[src/rtl/btn_step_pkg.sv]
// Shared types and helpers for the push-button step pulser.
package btn_step_pkg;

    typedef enum logic [1:0] {
        IDLE   = 2'd0,
        HOLD   = 2'd1,
        REPEAT = 2'd2,
        LOCK   = 2'd3
    } step_state_e;

    localparam int STROBE_W = 1;

    // Width of a counter that must be able to hold the value 'terminal'.
    function automatic int cnt_width(input int terminal);
        return (terminal < 1) ? 1 : $clog2(terminal + 1);
    endfunction

endpackage

[src/rtl/btn_debounce.sv]
// One button channel: N-flop synchronizer followed by a stable-count debouncer.
// 'rise' is a one-cycle flag coincident with the debounced level going high.
module btn_debounce
    import btn_step_pkg::*;
#(
    parameter int SYNC_STAGES     = 2,
    parameter int DEBOUNCE_CYCLES = 1000000
) (
    input  logic clk,
    input  logic rst_n,
    input  logic raw,
    output logic level,
    output logic rise
);
    localparam int CW = cnt_width(DEBOUNCE_CYCLES);
    localparam logic [CW-1:0] CNT_TERM = CW'(DEBOUNCE_CYCLES - 1);

    logic [SYNC_STAGES-1:0] sync_q;
    logic [CW-1:0]          cnt;

    always_ff @(posedge clk or negedge rst_n) begin
        if (!rst_n) begin
            sync_q <= '0;
            cnt    <= '0;
            level  <= 1'b0;
            rise   <= 1'b0;
        end else begin
            sync_q <= {sync_q[SYNC_STAGES-2:0], raw};
            rise   <= 1'b0;
            // Any cycle that agrees with the accepted level restarts the stability run.
            if (sync_q[SYNC_STAGES-1] == level) begin
                cnt <= '0;
            end else if (cnt >= CNT_TERM) begin
                level <= ~level;
                rise  <= ~level;
                cnt   <= '0;
            end else begin
                cnt <= cnt + CW'(1);
            end
        end
    end

endmodule

[src/rtl/button_step_pulser.sv]
// Turns the raw up/down buttons into one-cycle step strobes, locking out simultaneous presses.
// Define BUTTON_AUTOREPEAT_EN to emit timed repeat strobes while a button is held.
module button_step_pulser
    import btn_step_pkg::*;
#(
    parameter int SYNC_STAGES          = 2,
    parameter int DEBOUNCE_CYCLES      = 1000000,
    parameter int REPEAT_DELAY_CYCLES  = 50000000,
    parameter int REPEAT_PERIOD_CYCLES = 10000000
) (
    input  logic clk,
    input  logic rst_n,
    input  logic btn_up_raw,
    input  logic btn_down_raw,
    output logic button_up,
    output logic button_down
);
    logic [1:0] raw, lvl, rise;
    logic       both_hi, both_lo;

    assign raw     = {btn_down_raw, btn_up_raw};
    assign both_hi = &lvl;
    assign both_lo = ~|lvl;

`ifdef BUTTON_AUTOREPEAT_EN
    localparam int RPT_MAX = (REPEAT_DELAY_CYCLES > REPEAT_PERIOD_CYCLES) ?
                             REPEAT_DELAY_CYCLES : REPEAT_PERIOD_CYCLES;
    localparam int RW = cnt_width(RPT_MAX);
    localparam logic [RW-1:0] RPT_DELAY_TERM  = RW'(REPEAT_DELAY_CYCLES - 1);
    localparam logic [RW-1:0] RPT_PERIOD_TERM = RW'(REPEAT_PERIOD_CYCLES - 1);
`else
    logic unused_repeat_cfg;
    assign unused_repeat_cfg = ^{REPEAT_DELAY_CYCLES, REPEAT_PERIOD_CYCLES};
`endif

    for (genvar c = 0; c < 2; c++) begin : g_ch
        step_state_e         state;
        logic [STROBE_W-1:0] strobe;

        btn_debounce #(
            .SYNC_STAGES    (SYNC_STAGES),
            .DEBOUNCE_CYCLES(DEBOUNCE_CYCLES)
        ) u_db (
            .clk  (clk),
            .rst_n(rst_n),
            .raw  (raw[c]),
            .level(lvl[c]),
            .rise (rise[c])
        );

`ifdef BUTTON_AUTOREPEAT_EN
        logic [RW-1:0] rcnt;
        logic          term;

        assign term = (state == HOLD) ? (rcnt >= RPT_DELAY_TERM) : (rcnt >= RPT_PERIOD_TERM);

        always_ff @(posedge clk or negedge rst_n) begin
            if (!rst_n) begin
                state  <= IDLE;
                strobe <= '0;
                rcnt   <= '0;
            end else begin
                strobe <= '0;
                if (both_hi) begin
                    state <= LOCK;
                    rcnt  <= '0;
                end else begin
                    case (state)
                        IDLE: if (rise[c]) begin
                            strobe <= '1;
                            state  <= HOLD;
                            rcnt   <= '0;
                        end
                        HOLD, REPEAT: begin
                            if (!lvl[c]) begin
                                state <= IDLE;
                                rcnt  <= '0;
                            end else if (!term) begin
                                rcnt <= rcnt + RW'(1);
                            // Counter waits saturated if a strobe is still high, so strobes never abut.
                            end else if (strobe == '0) begin
                                strobe <= '1;
                                state  <= REPEAT;
                                rcnt   <= '0;
                            end
                        end
                        LOCK:    if (both_lo) state <= IDLE;
                        default: state <= IDLE;
                    endcase
                end
            end
        end
`else
        always_ff @(posedge clk or negedge rst_n) begin
            if (!rst_n) begin
                state  <= IDLE;
                strobe <= '0;
            end else begin
                strobe <= '0;
                if (both_hi) begin
                    state <= LOCK;
                end else begin
                    case (state)
                        IDLE: if (rise[c]) begin
                            strobe <= '1;
                            state  <= HOLD;
                        end
                        HOLD, REPEAT: if (!lvl[c]) state <= IDLE;
                        LOCK:         if (both_lo) state <= IDLE;
                        default:      state <= IDLE;
                    endcase
                end
            end
        end
`endif
    end

    assign button_up   = g_ch[0].strobe;
    assign button_down = g_ch[1].strobe;

endmodule
[config.mk]
export PLATFORM = ihp-sg13g2
export DESIGN_NAME = button_step_pulser
export DESIGN_NICKNAME = d
export VERILOG_FILES = /design/src/rtl/btn_step_pkg.sv /design/src/rtl/btn_debounce.sv /design/src/rtl/button_step_pulser.sv
export SDC_FILE = /design/constraint.sdc
export NUM_CORES = 1
export LEC_CHECK = 0
export ABC_CLOCK_PERIOD_IN_PS = 1400
export BUFFER_PORTS_ARGS = -buffer_cell sg13g2_buf_4
export CELL_PAD_IN_SITES_DETAIL_PLACEMENT = 0
export CELL_PAD_IN_SITES_GLOBAL_PLACEMENT = 1
export CORE_MARGIN = 20
export CORE_UTILIZATION = 50
export DETAILED_ROUTE_END_ITERATION = 7
export HOLD_SLACK_MARGIN = 0.08
export PLACE_DENSITY = 0.79
export REMOVE_ABC_BUFFERS = 1
export SYNTH_ARGS = -nofsm -noshare
export SYNTH_HDL_FRONTEND = slang
export SYNTH_SLANG_ARGS = --single-unit
[constraint.sdc]
create_clock -name clk -period 1.4 [get_ports clk]
set_clock_uncertainty 0.1 [all_clocks]
set_input_delay 0.07 -clock clk [delete_from_list [all_inputs] [get_ports clk]]
set_output_delay 0.07 -clock clk [all_outputs]
set_load 0.02 [all_outputs]
Word-level counts from Yosys, hierarchy flattened

Index checks and enable logic that the tools add are counted.

Logic and storage cells: 67
Input bits: 4
Bits in registers: 54
Output and inout port bits: 2

Equal/unequal tests: 14
Muxes and demuxes: 23
$add $sub $neg: 2
$lt $le $gt $ge: 2
Bitwise operators: 4
Reduce and logical (&&, ||, !) cells: 10

Operators by type and width:

| kind                  | count |
|---|---|
| $mux 20               | 4 |
| $add 20x1->20 const B | 2 |
| $ge 20x20->1 const B  | 2 |
| $mux 2                | 7 |
| $ne 3x3->1 const B    | 4 |
| $pmux 2 s3            | 2 |
| $mux 1                | 10 |
| $eq 2x2->1 const B    | 4 |
| $ne 3x2->1 const B    | 2 |
| $reduce_and 2->1      | 3 |
| $reduce_and 3->1      | 2 |
| $reduce_or 2->1       | 3 |
| $eq 2x1->1 const B    | 2 |
| $logic_not 2->1       | 2 |
| $not 1->1             | 4 |
| $eq 1x1->1            | 2 |

Logic depth before layout (Yosys ltp)

Gate-level depths: netlist of the first run.

Depth after elaboration: 4
Depth in mapped cells: 7
Mapped depth without buffers: 5

Modules after synthesis

Synthesis of the first run repeated with hierarchy kept, for this count alone.

Cell total of the unflattened synthesis: 291
Area total of the unflattened synthesis: 5,192.7 um^2

By module, submodules not included:

| module             | times used | seq. area each (um^2) | area an instance (um^2) | cells an instance |
|---|---|---|---|---|
| btn_debounce       | 2          | 1,175.7               | 2,376.8                 | 134 |
| button_step_pulser | 1          | 293.9                 | 439.1                   | 23 |

Worst setup path after synthesis of the first run

OpenSTA, ideal clock, no wires.

Path kind: register to register
From: register g_ch[0].u_db.cnt[0]
To: register g_ch[0].u_db.cnt[15]
Period minus slack after synthesis: 1.269 ns
Data required time: 1.180 ns
Setup time: 0.120 ns
Slack: 0.131 ns
Stages on the path, launching flop included: 8
Data arrival time: 1.049 ns
Buffers on the path: 2
Cell sequence: dfrbpq_1 > nand4_1 > or2_1 > a221oi_1 > or3_1 > buf_8 > buf_16 > nor2_2

Longest elaborated chain between the ends: 3
Elaborated cells on any way between the ends: 4
Those cells by class: 1 x add/sub; 1 x order compare; 2 x mux

Ends and longest elaborated chain:

| element                                       | line                                   | text |
|---|---|---|
| start: declaration                            | btn_debounce.sv:19                     | `logic [CW-1:0] cnt;` |
| start signal: assignment                      | btn_debounce.sv:38                     | `cnt <= cnt + CW'(1);` |
| $add 20x1->20 or $ge 20x20->1 (tied branches) | btn_debounce.sv:38, btn_debounce.sv:33 |  |
| $mux 20 *                                     | btn_debounce.sv:33                     | `end else if (cnt >= CNT_TERM) begin` |
| $mux 20 *                                     | btn_debounce.sv:31                     | `if (sync_q[SYNC_STAGES-1] == level) begin` |

Every way passes the cells marked *; elsewhere a longest branch is shown, timed or not.
A chain may end at the register's enable or synchronous reset.

Worst setup path after layout of the first run

From: register g_ch[0].u_db.cnt[11]
To: register g_ch[0].u_db.cnt[3]

Longest elaborated chain between the ends: 3

Ends and longest elaborated chain:

| element      | line |
|---|---|
| $ge 20x20->1 | btn_debounce.sv:33 |
| $mux 20      | btn_debounce.sv:33 |
| $mux 20      | btn_debounce.sv:31 |

Every way passes these cells.

==> results of run 1 <==
## registers in the layout, indices dropped and copies added, names as in the netlist
register and count:
g_ch.u_db.sync_q 4, button_down 1, g_ch.u_db.level 2, g_ch.u_db.cnt 40
button_up 1, g_ch.state 4, g_ch.u_db.rise 2
## layout by cell type, fill, tap and decap left out, types with 2 or more instances in the layout
master and count:
nor4_2 4, or4_1 3, and3_1 2, o21ai_1 6
buf_1 28, xor2_1 21, dlygate4sd3_1 3, nand4_1 12
nor2_1 38, buf_4 18, nand2_1 17, mux2_1 2
nand2b_1 2, nand3_1 17, nor2_2 11, dfrbpq_1 53
inv_1 13, nor3_1 4, nor4_1 3, buf_2 4
a21oi_1 6, xnor2_1 17
## logic make-up (layout without fill, tap and decap cells)
kind of cell / count (synthesis) / in the layout
simple gates: 119 / 119
flops: 54 / 54
xor+xnor: 38 / 38
buf+inv: 20 / 66
compound gates: 13 / 13
mux: 2 / 2
## cells in the mapped netlist, types with 2 or more instances
master     n
a21oi_1    6
and3_1     2
buf_1      4
buf_2      3
dfrbpq_1  54
inv_1     11
mux2_1     2
nand2_1   17
nand2b_1   2
nand3_1   17
nand4_1   12
nor2_1    38
nor2_2    11
nor3_1     4
nor4_1     4
nor4_2     3
o21ai_1    6
or4_1      3
xnor2_1   17
xor2_1    21
## repair_timing
action                                  CTS  global route
endpoints found under the hold margin    13             0
pin swaps                                 0             3
setup buffers                             0             4
gates cloned                              0             0
gates resized for setup                   1             5
endpoints found under the setup margin    1            35
hold buffers                              3             0
## power by group
group          internal [W]  switching (W)
Combinational     0.0000335      0.0000478
Sequential          0.00209     0.00000583
Clock              0.000242       0.000317
## per-stage QoR
step                total power (W)  std cells  setup WS, ns  instance area, sq um  util (%)
floorplan                   0.00216        237        -0.216                  4530         -
global placement            0.00220        274        0.0490                  4850      55.6
detailed placement          0.00220        274        0.0214                  4850      55.6
CTS                         0.00275        288        0.0309                  5040      57.9
global route                0.00281        292      -0.00330                  5100      58.5
finish                      0.00274        292        0.0979                  5100      58.5
## worst max-delay path, cell delays in order (launching register included)
cell and delay [ns]:
dfrbpq_1 0.22, or4_1 0.24, nor4_2 0.12, a221oi_1 0.12, or3_1 0.19, buf_4 0.11
nor2_1 0.08
## path summary, 6_finish.rpt
| path | start | to | slack (ns) | depth (start not counted) |
|---|---|---|---|---|
| min reg2reg | g_ch[1].u_db.sync_q[0] | g_ch[1].u_db.sync_q[1] | 0.1 | 0 |
| min | g_ch[1].u_db.sync_q[0] | g_ch[1].u_db.sync_q[1] | 0.1 | 0 |
| max in group asynchronous | rst_n | g_ch[0].u_db.cnt[5] | 0.46 | 4 |
| max reg2reg | g_ch[0].u_db.cnt[11] | g_ch[0].u_db.cnt[3] | 0.1 | 6 |
| min in group asynchronous | rst_n | g_ch[1].u_db.cnt[15] | 0.30 | 2 |
| max | g_ch[0].u_db.cnt[11] | g_ch[0].u_db.cnt[3] | 0.1 | 6 |
## cell type report
type | instances | share of cell area, %
sequential | 54 | 51.9
multi-input combinational | 172 | 35.9
timing repair buffer | 44 | 8.22
clock buffer | 9 | 2.56
inverter | 11 | 1.17
clock inverter | 2 | 0.214
## metal layers
layer | up-vias | wire length, um | global-route usage (%)
Metal5 | - | 0 | 0
Metal4 | 0 | 66 | 0
Metal3 | 7 | 2660 | 7.87
Metal2 | 752 | 3220 | 12.1
Metal1 | 959 | - | -
==> flow_metrics.tcl, run 1 <==
set metrics [dict create \
    status "complete, no violations" \
    gp_congestion 0.462 \
    grt-ovfl-total 0 \
    whs_ns 0.0987 \
    multi_input_area_sq_um 1830 \
    ys_types 29 \
    worstPathRequired_ns 1.40 \
    period_minus_slack_ns 1.30 \
    wl_per_cell_um 20.4 \
    worstPathArrival_ns 1.30 \
    wl_um 5950 \
    yosysSeqAreaShare_pct 56.9 \
    synth_area_sq_um 4650 \
    cts_root_buf "buf_4" \
    portBuffers 5 \
    setup_viol 0 \
    core_area_sq_um 8710 \
    synth_comb_area_leader "simple AND/OR/NAND/NOR gates" \
    yosys-top-cells-area "dfrbpq_1 (57%), xor2_1 (6.6%), nor2_1 (5.9%)" \
    path_clk_slew_ns 0.05 \
    drt_first_pass_iters 3 \
    min_path_type "reg -> reg" \
    areaGrowthSynthToFinish_pct 9.64 \
    syn-mean-instance-area_sq_um 18.9 \
    antenna_left 0 \
    first_global_vias 1828 \
    synth-compound-area-share_pct 2.65 \
    maxCapViolations 0 \
    drc 0 \
    vias 1718 \
    grt_pass1_wl_um 10400 \
    nWellTaps 0 \
    synth-xor-area-share_pct 11.9 \
    viasPerCell 5.88 \
    yosys.area_share.simple_pct 23.8 \
    drv_fanout 0 \
    grt_max_degree 9 \
    antenna_found_initial 0 \
    die_w_um 136 \
    endpoint_kind "flip-flop" \
    synth_area_leader_cell "dfrbpq_1" \
    worstPathMaxFanout 8 \
    post-route-period-util_pct 93.0 \
    clockBufferDepth 2 \
    crit_path_start_kind "flip-flop" \
    drive_gt1_share_pct 13.4 \
    slew_viol_final 0 \
    max_freq_ghz 0.768 \
    htree_num_levels 3 \
    drtIter0Drc 87 \
    clk_latency_ns 0.23 \
    dieArea_sq_um 18600 \
    grt_usage_pct 4.88 \
    fp-row-count 24 \
    n_antenna_cell 0 \
    power_density_nw_per_um2 537 \
    clock-sinks 54 \
    yosysWarnings 1 \
    seq_area_sq_um 2650 \
    critPathKind "reg -> reg" \
    synth_ff_type "dfrbpq_1" \
    irDropWorstVdd_uv 5120 \
    synth.area.mux_share_pct 0.780 \
    worst_slew_pin_slew_ns 0.235 \
    io_pins 6 \
    finalSetupTns_ns 0 \
    die_y_um 136 \
    synthDominantCellAreaShare_pct 56.9 \
    power.leakage_nw 251 \
    synthCells 246 \
    synth_seq_cells 54 \
    fill_cells 451 \
    max-slew-margin-rel_pct 90.6 \
    hold_viol_final 0 \
    start_util_pct 53.4 \
    dp_hpwl_um 4380 \
    cts_tree "done" \
    nets 296 \
    cts_buffers 9 \
]
No activity file was read; power rests on OpenSTA's default activity.
==> run 2: changes to the inputs <==
CORE_ASPECT_RATIO = 0.7   (was unset)
==> flow_metrics.tcl, run 2 (synthesis gave the netlist of run 1 again) <==
set metrics [dict create \
    path_depth 6 \
    n_antenna_cell 0 \
    die_y_um 121 \
    setup_viol 0 \
    post-route-period-util_pct 95.1 \
    drt_first_pass_iters 4 \
    path_clk_slew_ns 0.05 \
    gr-max-usage-layer "Metal2" \
    crit_path_start_kind "flip-flop" \
    worstPathRequired_ns 1.41 \
    critPathKind "reg -> reg" \
    slowest_stage "or4_1" \
    drtIter0Drc 57 \
    cts_root_buf "buf_4" \
    worst_slew_pin_slew_ns 0.269 \
    min_path_type "reg -> reg" \
    wl_per_cell_um 20.0 \
    nets 300 \
    dp_slack_ns 0.0246 \
    power_frac_clock_pct 20.1 \
    rr_worst_depth 6 \
    portBuffers 5 \
    hold_viol_final 0 \
    clk_latency_ns 0.23 \
    endpoint "g_ch[0].u_db.cnt[18]" \
    power_density_nw_per_um2 530 \
    reg.largest.list "g_ch.u_db.cnt (40), g_ch.state (4), g_ch.u_db.sync_q (4)" \
    dieArea_sq_um 18700 \
    start_util_pct 53.6 \
    maxCapViolations 0 \
    vias 1708 \
    seqPwrFrac_pct 76.7 \
    core_area_sq_um 8670 \
    internal-power_w 0.00237 \
    grt_max_degree 9 \
    drive_gt1_share_pct 13.9 \
    regMostFlops "g_ch.u_db.cnt" \
    mostFrequentLayoutCells "dfrbpq_1 (53), nor2_1 (38), buf_1 (32)" \
    viasPerCell 5.77 \
    max_freq_ghz 0.751 \
    drc 0 \
    status "complete, no violations" \
    clock-sinks 54 \
    fill_cells 437 \
    power.leakage_nw 246 \
    use_metal3_pct 8.49 \
    worstPathArrival_ns 1.35 \
    max-slew-margin-rel_pct 89.3 \
    die_w_um 155 \
    timing.rr.end "g_ch[0].u_db.cnt[18]" \
    whs_ns 0.101 \
    grt_usage_pct 4.67 \
    drv_fanout 0 \
    cp-startpoint "g_ch[0].u_db.cnt[10]" \
    areaGrowthSynthToFinish_pct 11.1 \
    path_delay_family "simple AND/OR/NAND/NOR gates" \
    cts_buffers 9 \
    slew_viol_final 0 \
    htree_num_levels 3 \
    fp-row-count 20 \
    antenna_left 0 \
    gp_congestion 0.453 \
    pwr-share-comb_pct 3.2 \
    grtUsagemetal4_pct 0 \
    grt-ovfl-total 0 \
    final_common_cell "dfrbpq_1" \
    final_util_pct 59.6 \
    path_buf_inv 1 \
    wl_um 5910 \
    clockBufferDepth 2 \
    grt_pass1_wl_um 9860 \
    worst_slack_ns 0.0688 \
    regToRegSetupSlack_ns 0.07 \
    dp_hpwl_um 4280 \
    irDropWorstVdd_uv 4700 \
    cts_tree "done" \
    p_sw_w 0.000363 \
    period_minus_slack_ns 1.33 \
    sw_frac_of_total_pct 13.3 \
    io_pins 6 \
    worstPathCellList "or4_1, nor4_2, a221oi_1, or3_2, buf_1, nor2_2" \
    nWellTaps 0 \
    worstPathMaxFanout 4 \
    antenna_found_initial 0 \
    largest_reg_flops 40 \
    metal2_usage_pct 10.4 \
    cpPeakStageDelay_ns 0.25 \
    endpoint_kind "flip-flop" \
    first_global_vias 1805 \
    r2r_start "g_ch[0].u_db.cnt[10]" \
]
[run 2: changes by cell type in the layout (fill, tap and decap cells not counted)]
| cell | before | now |
|---|---|---|
| buf_2 | 4 | 3 |
| or3_1 | 1 | 0 |
| buf_4 | 18 | 16 |
| buf_8 | 0 | 3 |
| buf_1 | 28 | 32 |
| a21oi_1 | 6 | 5 |
| or3_2 | 1 | 2 |
| a21oi_2 | 0 | 1 |
[run 2: how the worst min path moves through the flow]
stage / slack (ns) / cells past startpoint / to / startpoint
final: 0.10 / 0 / g_ch[1].u_db.sync_q[1] / g_ch[1].u_db.sync_q[0]
after global routing: 0.10 / 0 / g_ch[1].u_db.sync_q[1] / g_ch[1].u_db.sync_q[0]
after CTS: 0.1 / 0 / g_ch[1].u_db.sync_q[1] / g_ch[1].u_db.sync_q[0]
after detailed placement: 0.06 / 1 / g_ch[1].u_db.sync_q[0] / btn_down_raw
after global placement: 0.06 / 1 / g_ch[1].u_db.sync_q[0] / btn_down_raw
after floorplan: 0.002 / 0 / g_ch[0].u_db.sync_q[0] / btn_up_raw
[run 2: power by group through the flow]
stage / Combinational (W) / Clock [W] / Sequential, W
after floorplan: 0.0000217 / 0 / 0.00213
after global placement: 0.0000780 / 0 / 0.00213
after detailed placement: 0.0000791 / 0 / 0.00213
after CTS: 0.0000846 / 0.000574 / 0.00210
after global routing: 0.0000946 / 0.000625 / 0.00210
final: 0.0000863 / 0.000551 / 0.00210
[run 2: worst reg2reg max path: cells and delay by family (launching register included)]
kind            cells  stage delay [ns]
buf+inv             1             0.13
simple gates        4             0.66
flops               1             0.21
compound gates      1             0.12
[run 2: area by class of cell]
cell class,instances,area [sq um],area share (%)
clock inverter,2,10.9,0.211
multi-input combinational,172,1840,35.6
inverter,11,59.9,1.16
clock buffer,9,131,2.53
timing repair buffer,48,481,9.30
sequential,54,2650,51.2
[run 2: layer usage]
layer | vias up | routed length, um | share of wire [%]
Metal1 | 965 | - | -
Metal2 | 739 | 3000 | 51
Metal3 | 4 | 2890 | 49
Metal4 | 0 | 12 | 0.20
Metal5 | - | 0 | 0
[run 2: timing repair]
| action | CTS | global route |
|---|---|---|
| endpoints found under the hold margin | 7 | 0 |
| setup buffers | 0 | 9 |
| hold buffers | 3 | 0 |
| resized for setup | 0 | 5 |
| setup endpoints to repair | 0 | 36 |
[run 2: per-stage QoR]
| stage | TNS [ns] | cells | instance area [sq um] | total power (W) |
|---|---|---|---|---|
| final | 0 | 296 | 5170 | 0.00274 |
| after global routing | -0.0328 | 296 | 5170 | 0.00282 |
| after CTS | 0 | 287 | 5070 | 0.00276 |
| after detailed placement | 0 | 273 | 4880 | 0.00221 |
| after global placement | 0 | 273 | 4880 | 0.00221 |
| after floorplan | -4.29 | 237 | 4530 | 0.00216 |
==> run 3: changes to the inputs <==
ABC_CLOCK_PERIOD_IN_PS = 1600   (was 1400)
CORE_UTILIZATION = 54   (was 50)
CTS_CLUSTER_SIZE = 4   (was unset)
PLACE_DENSITY = 0.85   (was 0.79)
clock period = 1.6 ns   (was 1.4 ns; I/O delays follow)
==> flow_metrics.tcl, run 3 (synthesis gave the netlist of run 1 again) <==
set metrics [dict create \
    status "complete, no violations" \
    internal-power_w 0.00207 \
    viasPerCell 6.05 \
    areaGrowthSynthToFinish_pct 7.10 \
    min_path_type "reg -> reg" \
    power_density_nw_per_um2 481 \
    first_global_vias 1832 \
    regMostFlops "g_ch.u_db.cnt" \
    largest_reg_flops 40 \
    layout.cells.non_filler 278 \
    drc 0 \
    cts_buffers 9 \
    final_common_cell "dfrbpq_1" \
    dp_hpwl_um 4450 \
    nets 282 \
    wl_per_cell_um 21.6 \
    slew_viol_final 0 \
    n_antenna_cell 0 \
    gp_congestion 0.461 \
    cpPeakStageDelay_ns 0.30 \
    portBuffers 5 \
    critPathKind "reg -> reg" \
    period_minus_slack_ns 1.44 \
    max_freq_ghz 0.696 \
    start_util_pct 58.6 \
    io_pins 6 \
    finalSetupTns_ns 0 \
    core_area_sq_um 7930 \
    slowest_stage "nor4_1" \
    antenna_left 0 \
    antenna_found_initial 0 \
    htree_num_levels 3 \
    path_delay_family "simple AND/OR/NAND/NOR gates" \
    die_w_um 151 \
    grt_usage_pct 5.19 \
    cts_resized 0 \
    die_y_um 118 \
    rsz0062_at_grt "false" \
    post-route-period-util_pct 89.9 \
    power.leakage_nw 210 \
    cts_tree "done" \
    worst_slew_pin_slew_ns 0.329 \
    grt_pass1_wl_um 10400 \
    endpoint_kind "flip-flop" \
    nWellTaps 0 \
    worstPathRequired_ns 1.62 \
    clk_latency_ns 0.24 \
    worstPathArrival_ns 1.46 \
    p_sw_w 0.000324 \
    clockBufferDepth 2 \
    fp-row-count 19 \
    fill_cells 380 \
    wl_um 6020 \
    postCtsSetupRepairBufs 0 \
    drive_gt1_share_pct 11.2 \
    grt-ovfl-total 0 \
    max-slew-margin-rel_pct 86.9 \
    irDropWorstVdd_uv 4160 \
    hold_buffers 3 \
    cts_root_buf "buf_4" \
    path_clk_slew_ns 0.05 \
    drtIter0Drc 48 \
    grt_max_degree 9 \
    power_frac_clock_pct 20.4 \
    clock-sinks 54 \
    setup_viol 0 \
    dieArea_sq_um 17800 \
    drv_fanout 0 \
    whs_ns 0.100 \
    use_metal3_pct 9.46 \
    drt_first_pass_iters 4 \
    worstPathMaxFanout 4 \
    crit_path_start_kind "flip-flop" \
    gr-max-usage-layer "Metal2" \
    hold_viol_final 0 \
    seqPwrFrac_pct 77.0 \
    path_buf_inv 1 \
    maxCapViolations 0 \
    reg.largest.list "g_ch.u_db.cnt (40), g_ch.state (4), g_ch.u_db.sync_q (4)" \
    grtUsagemetal4_pct 0 \
    pwr-share-comb_pct 2.6 \
    mostFrequentLayoutCells "dfrbpq_1 (54), nor2_1 (38), xor2_1 (21)" \
    placed_cells 264 \
    sw_frac_of_total_pct 13.5 \
    metal2_usage_pct 11.4 \
    vias 1683 \
    worstPathCellList "nand4_1, buf_1, nor4_1, nand3_1, xor2_1, nor2_1" \
]
run 3: cell count changes in the layout (fill, tap and decap cells not counted), sizes merged:
cell  previous run  this run
buf             54        36
run 3: stage by stage:
step / utilization, % / cell area [sq um] / total power (W) / setup slack [ns]
3_5_place_dp: 60.4 / 4790 / 0.00193 / 0.164
5_1_grt: 62.8 / 4980 / 0.00245 / 0.0223
3_3_place_gp: 60.4 / 4790 / 0.00193 / 0.152
6_report: 62.8 / 4980 / 0.00239 / 0.162
2_1_floorplan: - / 4530 / 0.00189 / -0.0164
4_1_cts: 62.8 / 4980 / 0.00241 / 0.149
run 3: worst reg2reg max path: stages, from the launching register on:
cell	delay [ns]
dfrbpq_1	0.22
nand4_1	0.21
buf_1	0.13
nor4_1	0.30
nand3_1	0.17
xor2_1	0.12
nor2_1	0.07
run 3: cell type report:
class	count	area (sq um)	area share, %
Clock buffer	9	131	2.62
Sequential cell	54	2650	53.1
Timing Repair Buffer	30	314	6.30
Inverter	11	59.9	1.20
Clock inverter	2	10.9	0.219
Multi-Input combinational cell	172	1820	36.5
run 3: worst paths after layout:
kind | start | to | cells after the start | slack [ns]
max in group asynchronous | rst_n | g_ch[1].u_db.cnt[8] | 4 | 0.56
worst min register to register | g_ch[0].u_db.sync_q[0] | g_ch[0].u_db.sync_q[1] | 0 | 0.10
worst min-delay path | g_ch[0].u_db.sync_q[0] | g_ch[0].u_db.sync_q[1] | 0 | 0.10
worst max-delay path | g_ch[1].u_db.cnt[1] | g_ch[1].u_db.cnt[14] | 6 | 0.16
min in group asynchronous | rst_n | g_ch[0].u_db.cnt[1] | 2 | 0.32
worst max register to register | g_ch[1].u_db.cnt[1] | g_ch[1].u_db.cnt[14] | 6 | 0.16
run 3: power by group through the flow:
stage               registers, W  logic (W)  clock network, W
floorplan                0.00187  0.0000190                 0
global placement         0.00187  0.0000584                 0
detailed placement       0.00187  0.0000584                 0
CTS                      0.00184  0.0000633          0.000502
global route             0.00184  0.0000692          0.000543
finish                   0.00184  0.0000625          0.000489
run 3: routing by layer:
layer / up-vias / routed length [um] / part of all wire [%]
Metal5: - / 0 / 0
Metal1: 929 / - / -
Metal3: 11 / 2970 / 49
Metal2: 743 / 3000 / 50
Metal4: 0 / 49 / 0.81
